## config.mk

```make
export PLATFORM = ihp-sg13g2
export DESIGN_NAME = uart_tx_gen
export DESIGN_NICKNAME = d
export VERILOG_FILES = /design/src/rtl/uart_tx_gen.sv
export SDC_FILE = /design/constraint.sdc
export NUM_CORES = 1
export LEC_CHECK = 0
export BUFFER_PORTS_ARGS = -buffer_cell sg13g2_buf_2
export CAP_MARGIN = 20
export CORE_MARGIN = 22
export CORE_UTILIZATION = 50
export CTS_CLUSTER_SIZE = 8
export DETAILED_ROUTE_END_ITERATION = 10
export GPL_ROUTABILITY_DRIVEN = 1
export PLACE_DENSITY = 0.69
export SLEW_MARGIN = 40
export SYNTH_ARGS = -nofsm -noshare
export SYNTH_HDL_FRONTEND = slang
export SYNTH_SLANG_ARGS = --single-unit
```

## constraint.sdc

```tcl
create_clock -name clk -period 2.5 [get_ports clk]
set_input_delay 0.5 -clock clk [delete_from_list [all_inputs] [get_ports clk]]
set_output_delay 0.5 -clock clk [all_outputs]
set_load 0.05 [all_outputs]
```

## src/rtl/uart_tx_gen.sv

```systemverilog
// uart_tx_gen: UART transmitter with a byte FIFO in front of a framing FSM.
//
// Parameters
//   DEPTH       TX FIFO entries (power of 2, >= 4)
//   OSR         bclk ticks per serial bit (2..256)
//
// Ports
//   clk         system clock, rising edge
//   resetn      asynchronous active-low reset
//   bclk        baud tick enable, one clk wide per tick
//   wr_data     byte to enqueue (only the low char_len+5 bits are sent)
//   wr_en       enqueue request, accepted whenever the FIFO is not full
//   char_len    data length code: 0..3 -> 5..8 bits
//   parity_en   parity bit enable
//   parity_type 1 = even, 0 = odd
//   stop2       1 = two stop bits
//   tx_en       permits new frames to start
//   break_en    line break request (txd forced low while idle)
//   thr_val     FIFO threshold select: DEPTH/2, DEPTH/4, DEPTH/8, 0
//   txd         registered serial line, idle high
//   tx_busy     frame in progress
//   tx_bclk_en  baud generator enable (tx_busy | break_en)
//   fifo_level  occupied FIFO entries
//   fifo_full   FIFO full
//   tx_thr      fifo_level at or below the selected threshold
//   tx_empty    FIFO empty and FSM idle
//   ovf         one-clk pulse when a write is dropped because the FIFO is full
module uart_tx_gen #(
    parameter int unsigned DEPTH = 16,
    parameter int unsigned OSR   = 16
) (
    input  logic                     clk,
    input  logic                     resetn,
    input  logic                     bclk,
    input  logic [7:0]               wr_data,
    input  logic                     wr_en,
    input  logic [1:0]               char_len,
    input  logic                     parity_en,
    input  logic                     parity_type,
    input  logic                     stop2,
    input  logic                     tx_en,
    input  logic                     break_en,
    input  logic [1:0]               thr_val,
    output logic                     txd,
    output logic                     tx_busy,
    output logic                     tx_bclk_en,
    output logic [$clog2(DEPTH):0]   fifo_level,
    output logic                     fifo_full,
    output logic                     tx_thr,
    output logic                     tx_empty,
    output logic                     ovf
);

    localparam int unsigned AW = $clog2(DEPTH);
    localparam int unsigned PW = AW + 1;
    localparam int unsigned CW = (OSR > 1) ? $clog2(OSR) : 1;

    typedef enum logic [2:0] {
        StIdle,
        StStart,
        StData,
        StParity,
        StStop
    } state_e;

    // ------------------------------------------------------------------
    // FIFO
    // ------------------------------------------------------------------
    logic [7:0]    mem_q [DEPTH];
    logic [PW-1:0] wr_ptr_q;
    logic [PW-1:0] rd_ptr_q;
    logic          ovf_q;
    logic          fifo_empty;
    logic          push;
    logic          pop;
    logic [7:0]    head;

    assign fifo_empty = (wr_ptr_q == rd_ptr_q);
    // Same slot, opposite lap: only the extra MSB differs.
    assign fifo_full  = ((wr_ptr_q ^ rd_ptr_q) == {1'b1, {AW{1'b0}}});
    assign push       = wr_en & ~fifo_full;
    assign head       = mem_q[rd_ptr_q[AW-1:0]];
    // Pointer difference stays exact on simultaneous push and pop.
    assign fifo_level = wr_ptr_q - rd_ptr_q;

    always_ff @(posedge clk) begin
        if (push) begin
            mem_q[wr_ptr_q[AW-1:0]] <= wr_data;
        end
    end

    always_ff @(posedge clk or negedge resetn) begin
        if (!resetn) begin
            wr_ptr_q <= '0;
            rd_ptr_q <= '0;
            ovf_q    <= 1'b0;
        end else begin
            if (push) begin
                wr_ptr_q <= wr_ptr_q + PW'(1);
            end
            if (pop) begin
                rd_ptr_q <= rd_ptr_q + PW'(1);
            end
            ovf_q <= wr_en & fifo_full;
        end
    end

    assign ovf = ovf_q;

    always_comb begin
        tx_thr = 1'b0;
        case (thr_val)
            2'b00: tx_thr = (fifo_level <= PW'(DEPTH / 2));
            2'b01: tx_thr = (fifo_level <= PW'(DEPTH / 4));
            2'b10: tx_thr = (fifo_level <= PW'(DEPTH / 8));
            2'b11: tx_thr = (fifo_level == '0);
            default: tx_thr = 1'b0;
        endcase
    end

    // ------------------------------------------------------------------
    // Framing FSM
    // ------------------------------------------------------------------
    state_e        state_q, state_d;
    logic [CW-1:0] cnt_q, cnt_d;
    logic [2:0]    bit_q, bit_d;
    logic          stop_q, stop_d;
    logic [7:0]    shift_q, shift_d;
    logic [1:0]    len_q, len_d;
    logic          par_en_q, par_en_d;
    logic          par_q, par_d;
    logic          stop2_q, stop2_d;
    logic          txd_q, txd_d;

    logic          tick_done;
    logic          start_ok;
    logic [7:0]    load_data;

    assign tick_done = bclk && (cnt_q == CW'(OSR - 1));
    assign start_ok  = tx_en & ~break_en & ~fifo_empty;
    // Unused high bits are cleared so parity covers only transmitted bits.
    assign load_data = head & (8'hFF >> (2'd3 - char_len));

    always_comb begin
        state_d  = state_q;
        cnt_d    = cnt_q;
        bit_d    = bit_q;
        stop_d   = stop_q;
        shift_d  = shift_q;
        len_d    = len_q;
        par_en_d = par_en_q;
        par_d    = par_q;
        stop2_d  = stop2_q;
        txd_d    = txd_q;
        pop      = 1'b0;

        if (bclk) begin
            cnt_d = tick_done ? '0 : cnt_q + CW'(1);
        end

        unique case (state_q)
            StIdle: begin
                cnt_d = '0;
                if (start_ok) begin
                    pop     = 1'b1;
                    state_d = StStart;
                end
            end
            StStart: begin
                if (tick_done) begin
                    state_d = StData;
                    bit_d   = '0;
                end
            end
            StData: begin
                if (tick_done) begin
                    shift_d = shift_q >> 1;
                    if (bit_q == ({1'b0, len_q} + 3'd4)) begin
                        state_d = par_en_q ? StParity : StStop;
                        stop_d  = 1'b0;
                    end else begin
                        bit_d = bit_q + 3'd1;
                    end
                end
            end
            StParity: begin
                if (tick_done) begin
                    state_d = StStop;
                    stop_d  = 1'b0;
                end
            end
            StStop: begin
                if (tick_done) begin
                    if (stop2_q && !stop_q) begin
                        stop_d = 1'b1;
                    end else if (start_ok) begin
                        // Back-to-back: next start bit follows the stop bit directly.
                        pop     = 1'b1;
                        state_d = StStart;
                    end else begin
                        state_d = StIdle;
                    end
                end
            end
            default: state_d = StIdle;
        endcase

        if (pop) begin
            shift_d  = load_data;
            len_d    = char_len;
            par_en_d = parity_en;
            par_d    = (^load_data) ^ ~parity_type;
            stop2_d  = stop2;
        end

        if (state_d != state_q) begin
            cnt_d = '0;
        end

        // txd is registered from the next state so it moves with the FSM.
        unique case (state_d)
            StIdle:   txd_d = ~break_en;
            StStart:  txd_d = 1'b0;
            StData:   txd_d = shift_d[0];
            StParity: txd_d = par_q;
            StStop:   txd_d = 1'b1;
            default:  txd_d = 1'b1;
        endcase
    end

    always_ff @(posedge clk or negedge resetn) begin
        if (!resetn) begin
            state_q  <= StIdle;
            cnt_q    <= '0;
            bit_q    <= '0;
            stop_q   <= 1'b0;
            shift_q  <= '0;
            len_q    <= '0;
            par_en_q <= 1'b0;
            par_q    <= 1'b0;
            stop2_q  <= 1'b0;
            txd_q    <= 1'b1;
        end else begin
            state_q  <= state_d;
            cnt_q    <= cnt_d;
            bit_q    <= bit_d;
            stop_q   <= stop_d;
            shift_q  <= shift_d;
            len_q    <= len_d;
            par_en_q <= par_en_d;
            par_q    <= par_d;
            stop2_q  <= stop2_d;
            txd_q    <= txd_d;
        end
    end

    assign txd        = txd_q;
    assign tx_busy    = (state_q != StIdle);
    assign tx_bclk_en = tx_busy | break_en;
    assign tx_empty   = fifo_empty & ~tx_busy;

endmodule

```

==> results of run 1 <==
-- per-stage QoR --
stage	area, sq um	setup slack [ns]	hold slack (ns)	util
2_1_floorplan	15800	0.150	0.264	-
3_3_place_gp	15800	0.518	0.280	0.538
3_5_place_dp	15800	0.445	0.286	0.538
4_1_cts	17300	0.171	0.280	0.590
5_1_grt	17300	0.0400	0.279	0.590
6_report	17300	0.200	0.289	0.590
-- worst max-delay path by stage --
stage                                        from                end  slack, ns  depth (start not counted)
after floorplan           rd_ptr_q[0]$_DFFE_PN0P_             tx_thr       0.15                         11
after CTS                 wr_ptr_q[0]$_DFFE_PN0P_             tx_thr       0.17                          9
after global placement    rd_ptr_q[1]$_DFFE_PN0P_  par_q$_DFFE_PN0P_       0.52                          9
final                     wr_ptr_q[0]$_DFFE_PN0P_             tx_thr       0.20                          9
after global routing      wr_ptr_q[0]$_DFFE_PN0P_             tx_thr       0.04                          9
after detailed placement  rd_ptr_q[0]$_DFFE_PN0P_  par_q$_DFFE_PN0P_       0.45                          9
-- report_power, final --
| part | internal, uW | switching [uW] |
|---|---|---|
| combinational | 1790 | 1580 |
| clock | 1900 | 866 |
| sequential | 5200 | 461 |
| total | 8890 | 2910 |
-- kinds of logic after synthesis --
group	Yosys count	synth area share
buffers and inverters	72	0.0560
flip-flops	164	0.539
other	1	0.000487
multiplexers	179	0.260
AND/OR/NAND/NOR	131	0.0811
AO/OA/AOI/OAI	46	0.0314
XOR/XNOR	33	0.0322
-- cell usage in the layout (no fill, tap or decap), types with 15 or more instances in the layout --
cell type	netlist	final
buf_1	24	48
buf_16	4	16
buf_2	11	38
buf_8	4	33
dfrbpq_1	164	164
inv_1	15	19
mux2_1	148	148
mux4_1	31	31
nand2_1	17	17
nor2_1	32	32
o21ai_1	21	21
tiehi	1	128
xnor2_1	18	18
xor2_1	15	15
-- routing by layer --
metal | track usage | vias up | part of all wire
Metal3 | 0.116 | 123 | 0.43
Metal4 | 0.000935 | 6 | 0.030
Metal5 | 0 | - | 0.0016
Metal1 | - | 2670 | -
Metal2 | 0.196 | 2472 | 0.53
-- cell type report --
class                      instances  area, sq um  share of cell area
clock buffer                      49         1500              0.0869
timing repair buffer              87          708              0.0409
clock inverter                     4         21.8             0.00126
tie                              128          929              0.0537
inverter                          15         81.6             0.00472
multi-input combinational        389         6020               0.348
sequential                       164         8030               0.464
-- flip-flops by register name, indices dropped and copies added, names as in the netlist --
name	cells
bit_q	3
txd	1
len_q	2
par_en_q	1
stop_q	1
mem_q	128
wr_ptr_q	5
ovf	1
state_q	3
rd_ptr_q	5
par_q	1
cnt_q	4
stop2_q	1
shift_q	8
-- worst max-delay path: cells and delay by family, from the launching register on --
kind,cells,cell delay [ns]
flip-flops,1,0.24
AO/OA/AOI/OAI,6,0.68
AND/OR/NAND/NOR,1,0.16
XOR/XNOR,1,0.20
buffers and inverters,1,0.15
==> summary.md, run 1 <==
| Metric | Value |
|---|---|
| Status | `finished with violations` |
| Failing checks | `fanout limit` |
| Fill cell count | `1415` |
| Post-synth top area share | `0.539` |
| DRT Wirelength | `26.3 mm` |
| Clk Latency, worst-skew pair | `0.37 ns` |
| I/O pin total | `33` |
| Die area | `approximately 47000 sq um` |
| Largest cells by area after synthesis | `dfrbpq_1, mux2_1, mux4_1` |
| Final min period | `2.30 ns` |
| Routed wl Metal4 | `793 um` |
| DRT Pass-1 Iters | `4` |
| Nets | `855` |
| Pins over their fanout limit | `1` |
| DP HPWL | `between 15 and 20 mm` |
| Worst reg-to-reg setup slack | `between 0.4 and 0.5 ns` |
| P&R area growth vs syn | `16.1%` |
| Non-Filler Instances | `836` |
| FF-to-FF End | `par_q$_DFFE_PN0P_` |
| Largest net degree at the start of global routing | `17` |
| Worst hold endpoint | `rd_ptr_q[4]$_DFFE_PN0P_` |
| DR WL Metal3 | `11.4 mm` |
| Initial Utilization | `0.508` |
| Avg Vias per Cell | `roughly 6.3` |
| Worst Skew | `0.00483 ns` |
| Worst hold-check path type | `register to register` |
| Worst path max stage delay | `0.24 ns` |
| Initial antenna violation count | `0` |
| CTS resizes | `0` |
| Most numerous cell in the Yosys netlist | `dfrbpq_1` |
| Critical Path Slowest Stage Cell | `dfrbpq_1` |
| WP data arrival | `between 1.5 and 2 ns` |
| Synth cell types | `39` |
| Slew of the pin with the lowest slew margin | `0.532 ns` |
| Mapped Cells | `626` |
| Final setup fails | `0` |
| Share of cells above drive strength 1 | `0.118` |
| Syn_area_per_cell | `23.8 sq um` |
| GRT Util Overall | `0.0758` |
| IO buf count | `32` |
| WS Path Type | `register to primary output` |
| Most common flop cell mapped by yosys | `dfrbpq_1` |
| Worst-path clk slew | `0.03 ns` |
| Max Root-Sink Buffers | `3` |
| DRT antenna net count | `0` |
| Reg2reg start | `rd_ptr_q[0]$_DFFE_PN0P_` |
| Sequential area share after synthesis | `0.539` |
| Die Wd | `217 um` |
| DRC viols | `0` |
| CTS tree | `done` |
| Crit. End Element | `primary output` |
| Synth top cells by count | `dfrbpq_1, mux2_1, nor2_1, mux4_1, buf_1` |
| Clock Sinks | `~160` |
| Wire length of the first global-routing pass | `40.7 mm` |
| Root Buffer | `buf_8` |
| Tcrit/Tclk final | `0.920` |
| Cells on worst reg2reg path | `9` |
| Wire length per cell | `approximately 31 um` |
| # Post-CTS Setup Buffers | `0` |
| Number of placed cells counting well taps | `783` |
| PD cells | `682 nW/um^2` |
| Gr ovfl total | `0` |
| CP startpoint kind | `register` |
| RSZ-0062 raised after global routing | `no` |
| Antenna cells | `0` |
| H-tree depth | `5` |
| Die height | `217 um` |
| Vias post-DR | `~5300` |
| Hold_buf cts | `0` |
| CTS buffer count | `49` |
| Critical Path RT | `2.00 ns` |
| Placer Congestion | `0.525` |
| Metal2 wire length | `around 14 mm` |
| DR iter-0 viols | `between 200 and 250` |
| Relative slew slack | `0.788` |
| Cell accounting for the most synthesized area | `dfrbpq_1` |
| Mapped Area | `between 10000 and 15000 sq um` |
| Hold Violations, Final | `0` |
| Flops & latches, synth | `roughly 160` |
| CP max FO | `7` |
| P_leak | `0.877 uW` |
| Std-Cell Rows | `45` |
| Vias in the first global route | `5519` |
| Fmax | `~430 MHz` |
| Setup TNS Final | `0 ns` |
| Worst min-delay path startpoint | `rd_ptr_q[4]$_DFFE_PN0P_` |
| CP Cell Sequence | `nand2b_2, o21ai_1, a21o_1, xor2_1, a21o_1, o21ai_1, a21oi_1, o21ai_1, buf_2` |
| Top cell by count, worst path | `o21ai_1` |
| YS warnings | `1` |
| Tap cells | `0` |
| Core Region | `around 29000 sq um` |
| Maxcap violations | `0` |
| VDD IR-drop max | `8.17 mV` |
| Final Max Slew Viols | `0` |
| Final Total Pwr | `between 10000 and 15000 uW` |
| Hold depth | `1` |
No activity file was read; power rests on OpenSTA's default activity.
==> run 2, diff against run 1 <==
--- a/config.mk
+++ b/config.mk
@@ -12,6 +12,7 @@
 export CTS_CLUSTER_SIZE = 8
 export DETAILED_ROUTE_END_ITERATION = 10
 export GPL_ROUTABILITY_DRIVEN = 1
+export MAX_ROUTING_LAYER = Metal4
 export PLACE_DENSITY = 0.69
 export SLEW_MARGIN = 40
 export SYNTH_ARGS = -nofsm -noshare
==> run 2 against run 1 <==
- via count down 1.7%
- total power grew 0.12%
- register-to-register slack lost 0.02 ns
- non-clock buffer count stayed put
- highest routed layer is now Metal4
- fmax up 0.39%
- combinational power about the same
- the flow still finishes with violations (fanout limit)
- largest cell class unchanged
- cell count unchanged
==> summary.md, run 2 (synthesized netlist as in run 1, its figures left out) <==
| Metric | Value |
|---|---|
| Commonest non-fill, non-tap cells in the layout | `dfrbpq_1, mux2_1, tiehi (unchanged)` |
| Fmax | `437 MHz (was 435 MHz)` |
| Worst Skew | `0.00500 ns (was 0.00483 ns)` |
| Failing checks | `fanout limit (unchanged)` |
| Final setup fails | `0 (unchanged)` |
| Final Total Pwr | `11800 uW (about the same)` |
| Fill cell count | `1415 (unchanged)` |
| Die height | `217 um (unchanged)` |
| Std-Cell Rows | `45 (unchanged)` |
| I/O pin total | `33 (unchanged)` |
| Critical Path RT | `2.00 ns (about the same)` |
| Max Root-Sink Buffers | `3 (unchanged)` |
| Die area | `46900 sq um (unchanged)` |
| CP Cell Sequence | `nand2b_2, o21ai_1, a21o_1, xor2_1, a21o_1, o21ai_1, a21oi_1, o21ai_1, buf_2 (unchanged)` |
| CP delay by family, top | `compound AO/OA/AOI/OAI gates (unchanged)` |
| Tcrit/Tclk final | `0.916 (was 0.920)` |
| Clock Sinks | `164 (unchanged)` |
| WP data arrival | `1.79 ns (was 1.80 ns)` |
| H-tree depth | `5 (unchanged)` |
| Setup TNS Final | `0 ns (unchanged)` |
| GRT Util Overall | `0.105 (was 0.0758)` |
| Hold Violations, Final | `0 (unchanged)` |
| Wire length of the first global-routing pass | `40.8 mm (was 40.7 mm)` |
| Relative slew slack | `0.790 (was 0.788)` |
| CP startpoint kind | `register (unchanged)` |
| # Post-CTS Setup Buffers | `0 (unchanged)` |
| Status | `finished with violations (unchanged)` |
| Die Wd | `217 um (unchanged)` |
| CTS resizes | `0 (unchanged)` |
| Final Max Slew Viols | `0 (unchanged)` |
| Nets | `855 (unchanged)` |
| Pins over their fanout limit | `1 (unchanged)` |
| DRT Wirelength | `26.3 mm (about the same)` |
| CP max FO | `7 (unchanged)` |
| DRT Pass-1 Iters | `4 (unchanged)` |
| IO buf count | `32 (unchanged)` |
| Worst hold-check path type | `register to register (unchanged)` |
| Most common cell after layout, fill and taps aside | `dfrbpq_1 (unchanged)` |
| PD cells | `683 nW/um^2 (was 682 nW/um^2)` |
| CTS buffer count | `49 (unchanged)` |
| Critical Path Slowest Stage Cell | `dfrbpq_1 (unchanged)` |
| RSZ-0062 raised after global routing | `no (unchanged)` |
| DR iter-0 viols | `286 (was 244)` |
| Maxcap violations | `0 (unchanged)` |
| DP HPWL | `18.7 mm (unchanged)` |
| Top cell by count, worst path | `o21ai_1 (unchanged)` |
| Vias post-DR | `5183 (was 5271)` |
| Antenna cells | `0 (unchanged)` |
| Max reg flops | `128 (unchanged)` |
| Worst-path clk slew | `0.02 ns (was 0.03 ns)` |
| Initial Utilization | `0.508 (unchanged)` |
| Vias in the first global route | `5540 (was 5519)` |
| Initial antenna violation count | `0 (unchanged)` |
| Tap cells | `0 (unchanged)` |
| Crit. End Element | `primary output (unchanged)` |
| CP bufs+invs | `1 (unchanged)` |
| Avg Vias per Cell | `6.20 (was 6.31)` |
| Core Region | `29300 sq um (unchanged)` |
| P_leak | `0.877 uW (unchanged)` |
| Share of cells above drive strength 1 | `0.118 (unchanged)` |
| Final min period | `2.29 ns (was 2.30 ns)` |
| Root Buffer | `buf_8 (unchanged)` |
| Clk Latency, worst-skew pair | `0.37 ns (about the same)` |
| VDD IR-drop max | `8.22 mV (was 8.17 mV)` |
| Placer Congestion | `0.650 (was 0.525)` |
| Worst path max stage delay | `0.24 ns (about the same)` |
| P&R area growth vs syn | `16.1% (unchanged)` |
| DRC viols | `0 (unchanged)` |
| Wire length per cell | `31.4 um (was 31.5 um)` |
| Largest net degree at the start of global routing | `17 (unchanged)` |
| CTS tree | `done (unchanged)` |
| WS Path Type | `register to primary output (unchanged)` |
| Slew of the pin with the lowest slew margin | `0.526 ns (was 0.532 ns)` |
| DRT antenna net count | `0 (unchanged)` |
| Gr ovfl total | `0 (unchanged)` |
| Hold_buf cts | `0 (unchanged)` |
[run 2: cell counts in the layout (fill, tap and decap cells not counted)]
No cell type changed its count.
[run 2: final timing paths]
check	start	to	slack, ns	depth (start not counted)
max	wr_ptr_q[0]$_DFFE_PN0P_	tx_thr	0.21	9
min	len_q[1]$_DFFE_PN0P_	len_q[1]$_DFFE_PN0P_	0.29	2
max reg2reg	rd_ptr_q[0]$_DFFE_PN0P_	par_q$_DFFE_PN0P_	0.42	9
min reg2reg	len_q[1]$_DFFE_PN0P_	len_q[1]$_DFFE_PN0P_	0.29	2
max in group asynchronous	resetn	rd_ptr_q[1]$_DFFE_PN0P_	1.64	3
min in group asynchronous	resetn	cnt_q[0]$_DFFE_PN0P_	0.39	1
[run 2: layout make-up]
class | count | area [sq um] | area share
Timing Repair Buffer | 87 | 708 | 0.0409
Clock buffer | 49 | 1500 | 0.0869
Inverter | 15 | 81.6 | 0.00472
Clock inverter | 4 | 21.8 | 0.00126
Tie cell | 128 | 929 | 0.0537
Sequential cell | 164 | 8030 | 0.464
Multi-Input combinational cell | 389 | 6020 | 0.348
[run 2: metal layers]
layer / part of all wire / wire length (um) / GRT usage
Metal2: 0.54 / 14300 / 0.195
Metal3: 0.43 / 11400 / 0.115
Metal4: 0.022 / 587 / 0.000935
Metal5: 0 / 0 / -
[run 2: report_power, final]
part	internal [uW]	switching (uW)	total, uW
sequential	5200	461	5660
clock	1900	871	2770
combinational	1790	1590	3380
[run 2: per-stage QoR]
stage               hold WS, ns  instances  cell area [sq um]  setup slack, ns  utilization
floorplan                 0.264        753              15800            0.150            -
global placement          0.280        783              15800            0.518        0.538
detailed placement        0.286        783              15800            0.445        0.538
CTS                       0.280        836              17300            0.171        0.590
global route              0.277        836              17300           0.0340        0.590
finish                    0.290        836              17300            0.209        0.590
[run 2: worst reg2reg max path, stage by stage, from the launching register on]
cell and delay [ns]:
dfrbpq_1 0.25, buf_2 0.24, buf_1 0.21, mux4_1 0.26, mux4_1 0.23, xnor2_1 0.18
xor2_1 0.18, or3_1 0.13, a22oi_1 0.07, or4_1 0.20
==> run 3, diff against run 2 <==
--- a/config.mk
+++ b/config.mk
@@ -5,7 +5,7 @@
 export SDC_FILE = /design/constraint.sdc
 export NUM_CORES = 1
 export LEC_CHECK = 0
-export BUFFER_PORTS_ARGS = -buffer_cell sg13g2_buf_2
+export BUFFER_PORTS_ARGS = -buffer_cell sg13g2_buf_4
 export CAP_MARGIN = 20
 export CORE_MARGIN = 22
 export CORE_UTILIZATION = 50
==> run 3 against run 2 <==
- the flow still finishes with violations (fanout limit)
- via count shrank 0.98%
- design area grew 0.94%
- total power grew 0.53%
- count of clock-buffer cells in the layout is the same
- first-iteration DRC count shrank 19%
- sequential power is essentially flat
- sequential cell count is the same
- hold slack lost 0.0015 ns
- fmax shrank 0.21%
- die area is the same
- critical path depth is the same
- worst setup slack lost 0.0047 ns
==> summary.md, run 3 (synthesized netlist as in run 1, its figures left out) <==
| Metric | Value |
|---|---|
| Status | `finished with violations (unchanged)` |
| Failing checks | `fanout limit (unchanged)` |
| Avg Vias per Cell | `6.14 (was 6.20)` |
| WS Path Type | `register to primary output (unchanged)` |
| Worst-path clk slew | `0.03 ns (was 0.02 ns)` |
| Initial antenna violation count | `0 (unchanged)` |
| Metal2 wire length | `14.0 mm (was 14.3 mm)` |
| Pint | `8960 uW (was 8900 uW)` |
| CTS tree | `done (unchanged)` |
| Tcrit/Tclk final | `0.918 (was 0.916)` |
| Sequential power share | `0.479 (about the same)` |
| Most common cell after layout, fill and taps aside | `dfrbpq_1 (unchanged)` |
| DR WL Metal3 | `11.6 mm (was 11.4 mm)` |
| Power share of the clock group | `0.233 (was 0.235)` |
| CP Cell Sequence | `nand2b_2, o21ai_1, a21o_1, xor2_1, a21o_1, o21ai_1, a21oi_1, o21ai_1, buf_4 (was nand2b_2, o21ai_1, a21o_1, xor2_1, a21o_1, o21ai_1, a21oi_1, o21ai_1, buf_2)` |
| Hold Violations, Final | `0 (unchanged)` |
| Worst Skew | `0.00485 ns (was 0.00500 ns)` |
| DRC viols | `0 (unchanged)` |
| Routed wl Metal4 | `944 um (was 587 um)` |
| Final setup fails | `0 (unchanged)` |
| DRT antenna net count | `0 (unchanged)` |
| Slew of the pin with the lowest slew margin | `0.550 ns (was 0.526 ns)` |
| GRT Util Overall | `0.106 (was 0.105)` |
| H-tree depth | `5 (unchanged)` |
| Wire length per cell | `31.7 um (was 31.4 um)` |
| Final worst slack | `0.204 ns (was 0.209 ns)` |
| Final Max Slew Viols | `0 (unchanged)` |
| Combinational power share | `0.288 (was 0.286)` |
| Final min period | `2.30 ns (was 2.29 ns)` |
| CTS buffer count | `49 (unchanged)` |
| Max Root-Sink Buffers | `3 (unchanged)` |
| DP HPWL | `18.9 mm (was 18.7 mm)` |
| Sw Ratio | `0.246 (was 0.247)` |
| Die area | `46900 sq um (unchanged)` |
| CTS resizes | `0 (unchanged)` |
| Root Buffer | `buf_8 (unchanged)` |
| DR iter-0 viols | `232 (was 286)` |
| Die height | `217 um (unchanged)` |
| Share of cells above drive strength 1 | `0.115 (was 0.118)` |
| Hold_buf cts | `0 (unchanged)` |
| Nets | `855 (unchanged)` |
| Critical Path Slowest Stage Cell | `dfrbpq_1 (unchanged)` |
| # Post-CTS Setup Buffers | `0 (unchanged)` |
| Setup TNS Final | `0 ns (unchanged)` |
| Worst hold-check path type | `register to register (unchanged)` |
| PD cells | `680 nW/um^2 (was 683 nW/um^2)` |
| Fmax | `436 MHz (was 437 MHz)` |
| Place WS | `0.469 ns (was 0.445 ns)` |
| CP bufs+invs | `1 (unchanged)` |
| Antenna cells | `0 (unchanged)` |
| Critical Path RT | `2.00 ns (about the same)` |
| Pins over their fanout limit | `1 (unchanged)` |
| Largest net degree at the start of global routing | `17 (unchanged)` |
| Clk Latency, worst-skew pair | `0.37 ns (about the same)` |
| Commonest non-fill, non-tap cells in the layout | `dfrbpq_1, mux2_1, tiehi (unchanged)` |
| Std-Cell Rows | `45 (unchanged)` |
| Switching power | `2920 uW (about the same)` |
| VDD IR-drop max | `7.28 mV (was 8.22 mV)` |
| RSZ-0062 raised after global routing | `no (unchanged)` |
| Top cell by count, worst path | `o21ai_1 (unchanged)` |
| Wire length of the first global-routing pass | `40.8 mm (about the same)` |
| Gr ovfl total | `0 (unchanged)` |
| Vias in the first global route | `5574 (was 5540)` |
| Placer Congestion | `0.654 (was 0.650)` |
| Vias post-DR | `5132 (was 5183)` |
| WP data arrival | `1.80 ns (was 1.79 ns)` |
| Clock Sinks | `164 (unchanged)` |
| IO buf count | `32 (unchanged)` |
| DRT Wirelength | `26.5 mm (was 26.3 mm)` |
| Tap cells | `0 (unchanged)` |
| DRT Pass-1 Iters | `4 (unchanged)` |
| P&R area growth vs syn | `17.2% (was 16.1%)` |
| Worst hold slack | `0.289 ns (was 0.290 ns)` |
| Max reg flops | `128 (unchanged)` |
| Core Region | `29300 sq um (unchanged)` |
| Worst path max stage delay | `0.30 ns (was 0.24 ns)` |
| CP delay by family, top | `compound AO/OA/AOI/OAI gates (unchanged)` |
| Die Wd | `217 um (unchanged)` |
| CP max FO | `7 (unchanged)` |
| Maxcap violations | `0 (unchanged)` |
| Fin util | `0.596 (was 0.590)` |
| I/O pin total | `33 (unchanged)` |
| Crit. End Element | `primary output (unchanged)` |
| P_leak | `0.870 uW (was 0.877 uW)` |
| Top sig layer | `Metal4 (unchanged)` |
| Initial Utilization | `0.508 (unchanged)` |
| Relative slew slack | `0.781 (was 0.790)` |
| CP startpoint kind | `register (unchanged)` |
==> run 3: layer usage <==
layer | vias to the layer above | track usage
Metal1 | 2670 | -
Metal4 | 0 | 0.00374
Metal3 | 93 | 0.119
Metal2 | 2369 | 0.192
Metal5 | - | -
==> run 3: worst register-to-register path, stage delays in order (launching register included) <==
cell and delay [ns]:
dfrbpq_1 0.30, buf_2 0.26, buf_1 0.20, mux4_1 0.17
mux2_1 0.12, mux2_1 0.14, xnor2_1 0.17, xor2_1 0.17
or3_1 0.11, a22oi_1 0.06, or4_1 0.20
==> run 3: final cells by class <==
type	instances	area [sq um]
fill	1420	11800
sequential	164	8030
multi-input combinational	389	6020
clock buffer	49	1500
tie	128	929
timing repair buffer	87	871
inverter	15	81.6
clock inverter	4	21.8
==> run 3: final timing paths <==
check	from	end	slack (ns)	depth (start not counted)
worst max-delay path	rd_ptr_q[0]$_DFFE_PN0P_	tx_thr	0.20	9
min in group asynchronous	resetn	bit_q[1]$_DFFE_PN0P_	0.34	1
worst min register to register	rd_ptr_q[4]$_DFFE_PN0P_	rd_ptr_q[4]$_DFFE_PN0P_	0.29	1
max in group asynchronous	resetn	wr_ptr_q[0]$_DFFE_PN0P_	1.49	4
worst max register to register	rd_ptr_q[0]$_DFFE_PN0P_	par_q$_DFFE_PN0P_	0.48	10
worst min-delay path	rd_ptr_q[4]$_DFFE_PN0P_	rd_ptr_q[4]$_DFFE_PN0P_	0.29	1
==> run 3: power groups by stage <==
stage | logic (uW) | registers (uW) | clock network (uW)
after global placement | 3330 | 5680 | 0
final | 3420 | 5690 | 2770
after detailed placement | 3410 | 5730 | 0
after floorplan | 2950 | 5480 | 0
after CTS | 3430 | 5700 | 2800
after global routing | 3670 | 5780 | 2920
==> run 3: metrics by stage <==
step	std cells	instance area (sq um)	total power (uW)
after floorplan	753	15800	8430
after detailed placement	783	15900	9130
final	836	17500	11900
after global placement	783	15900	9010
after CTS	836	17500	11900
after global routing	836	17500	12400
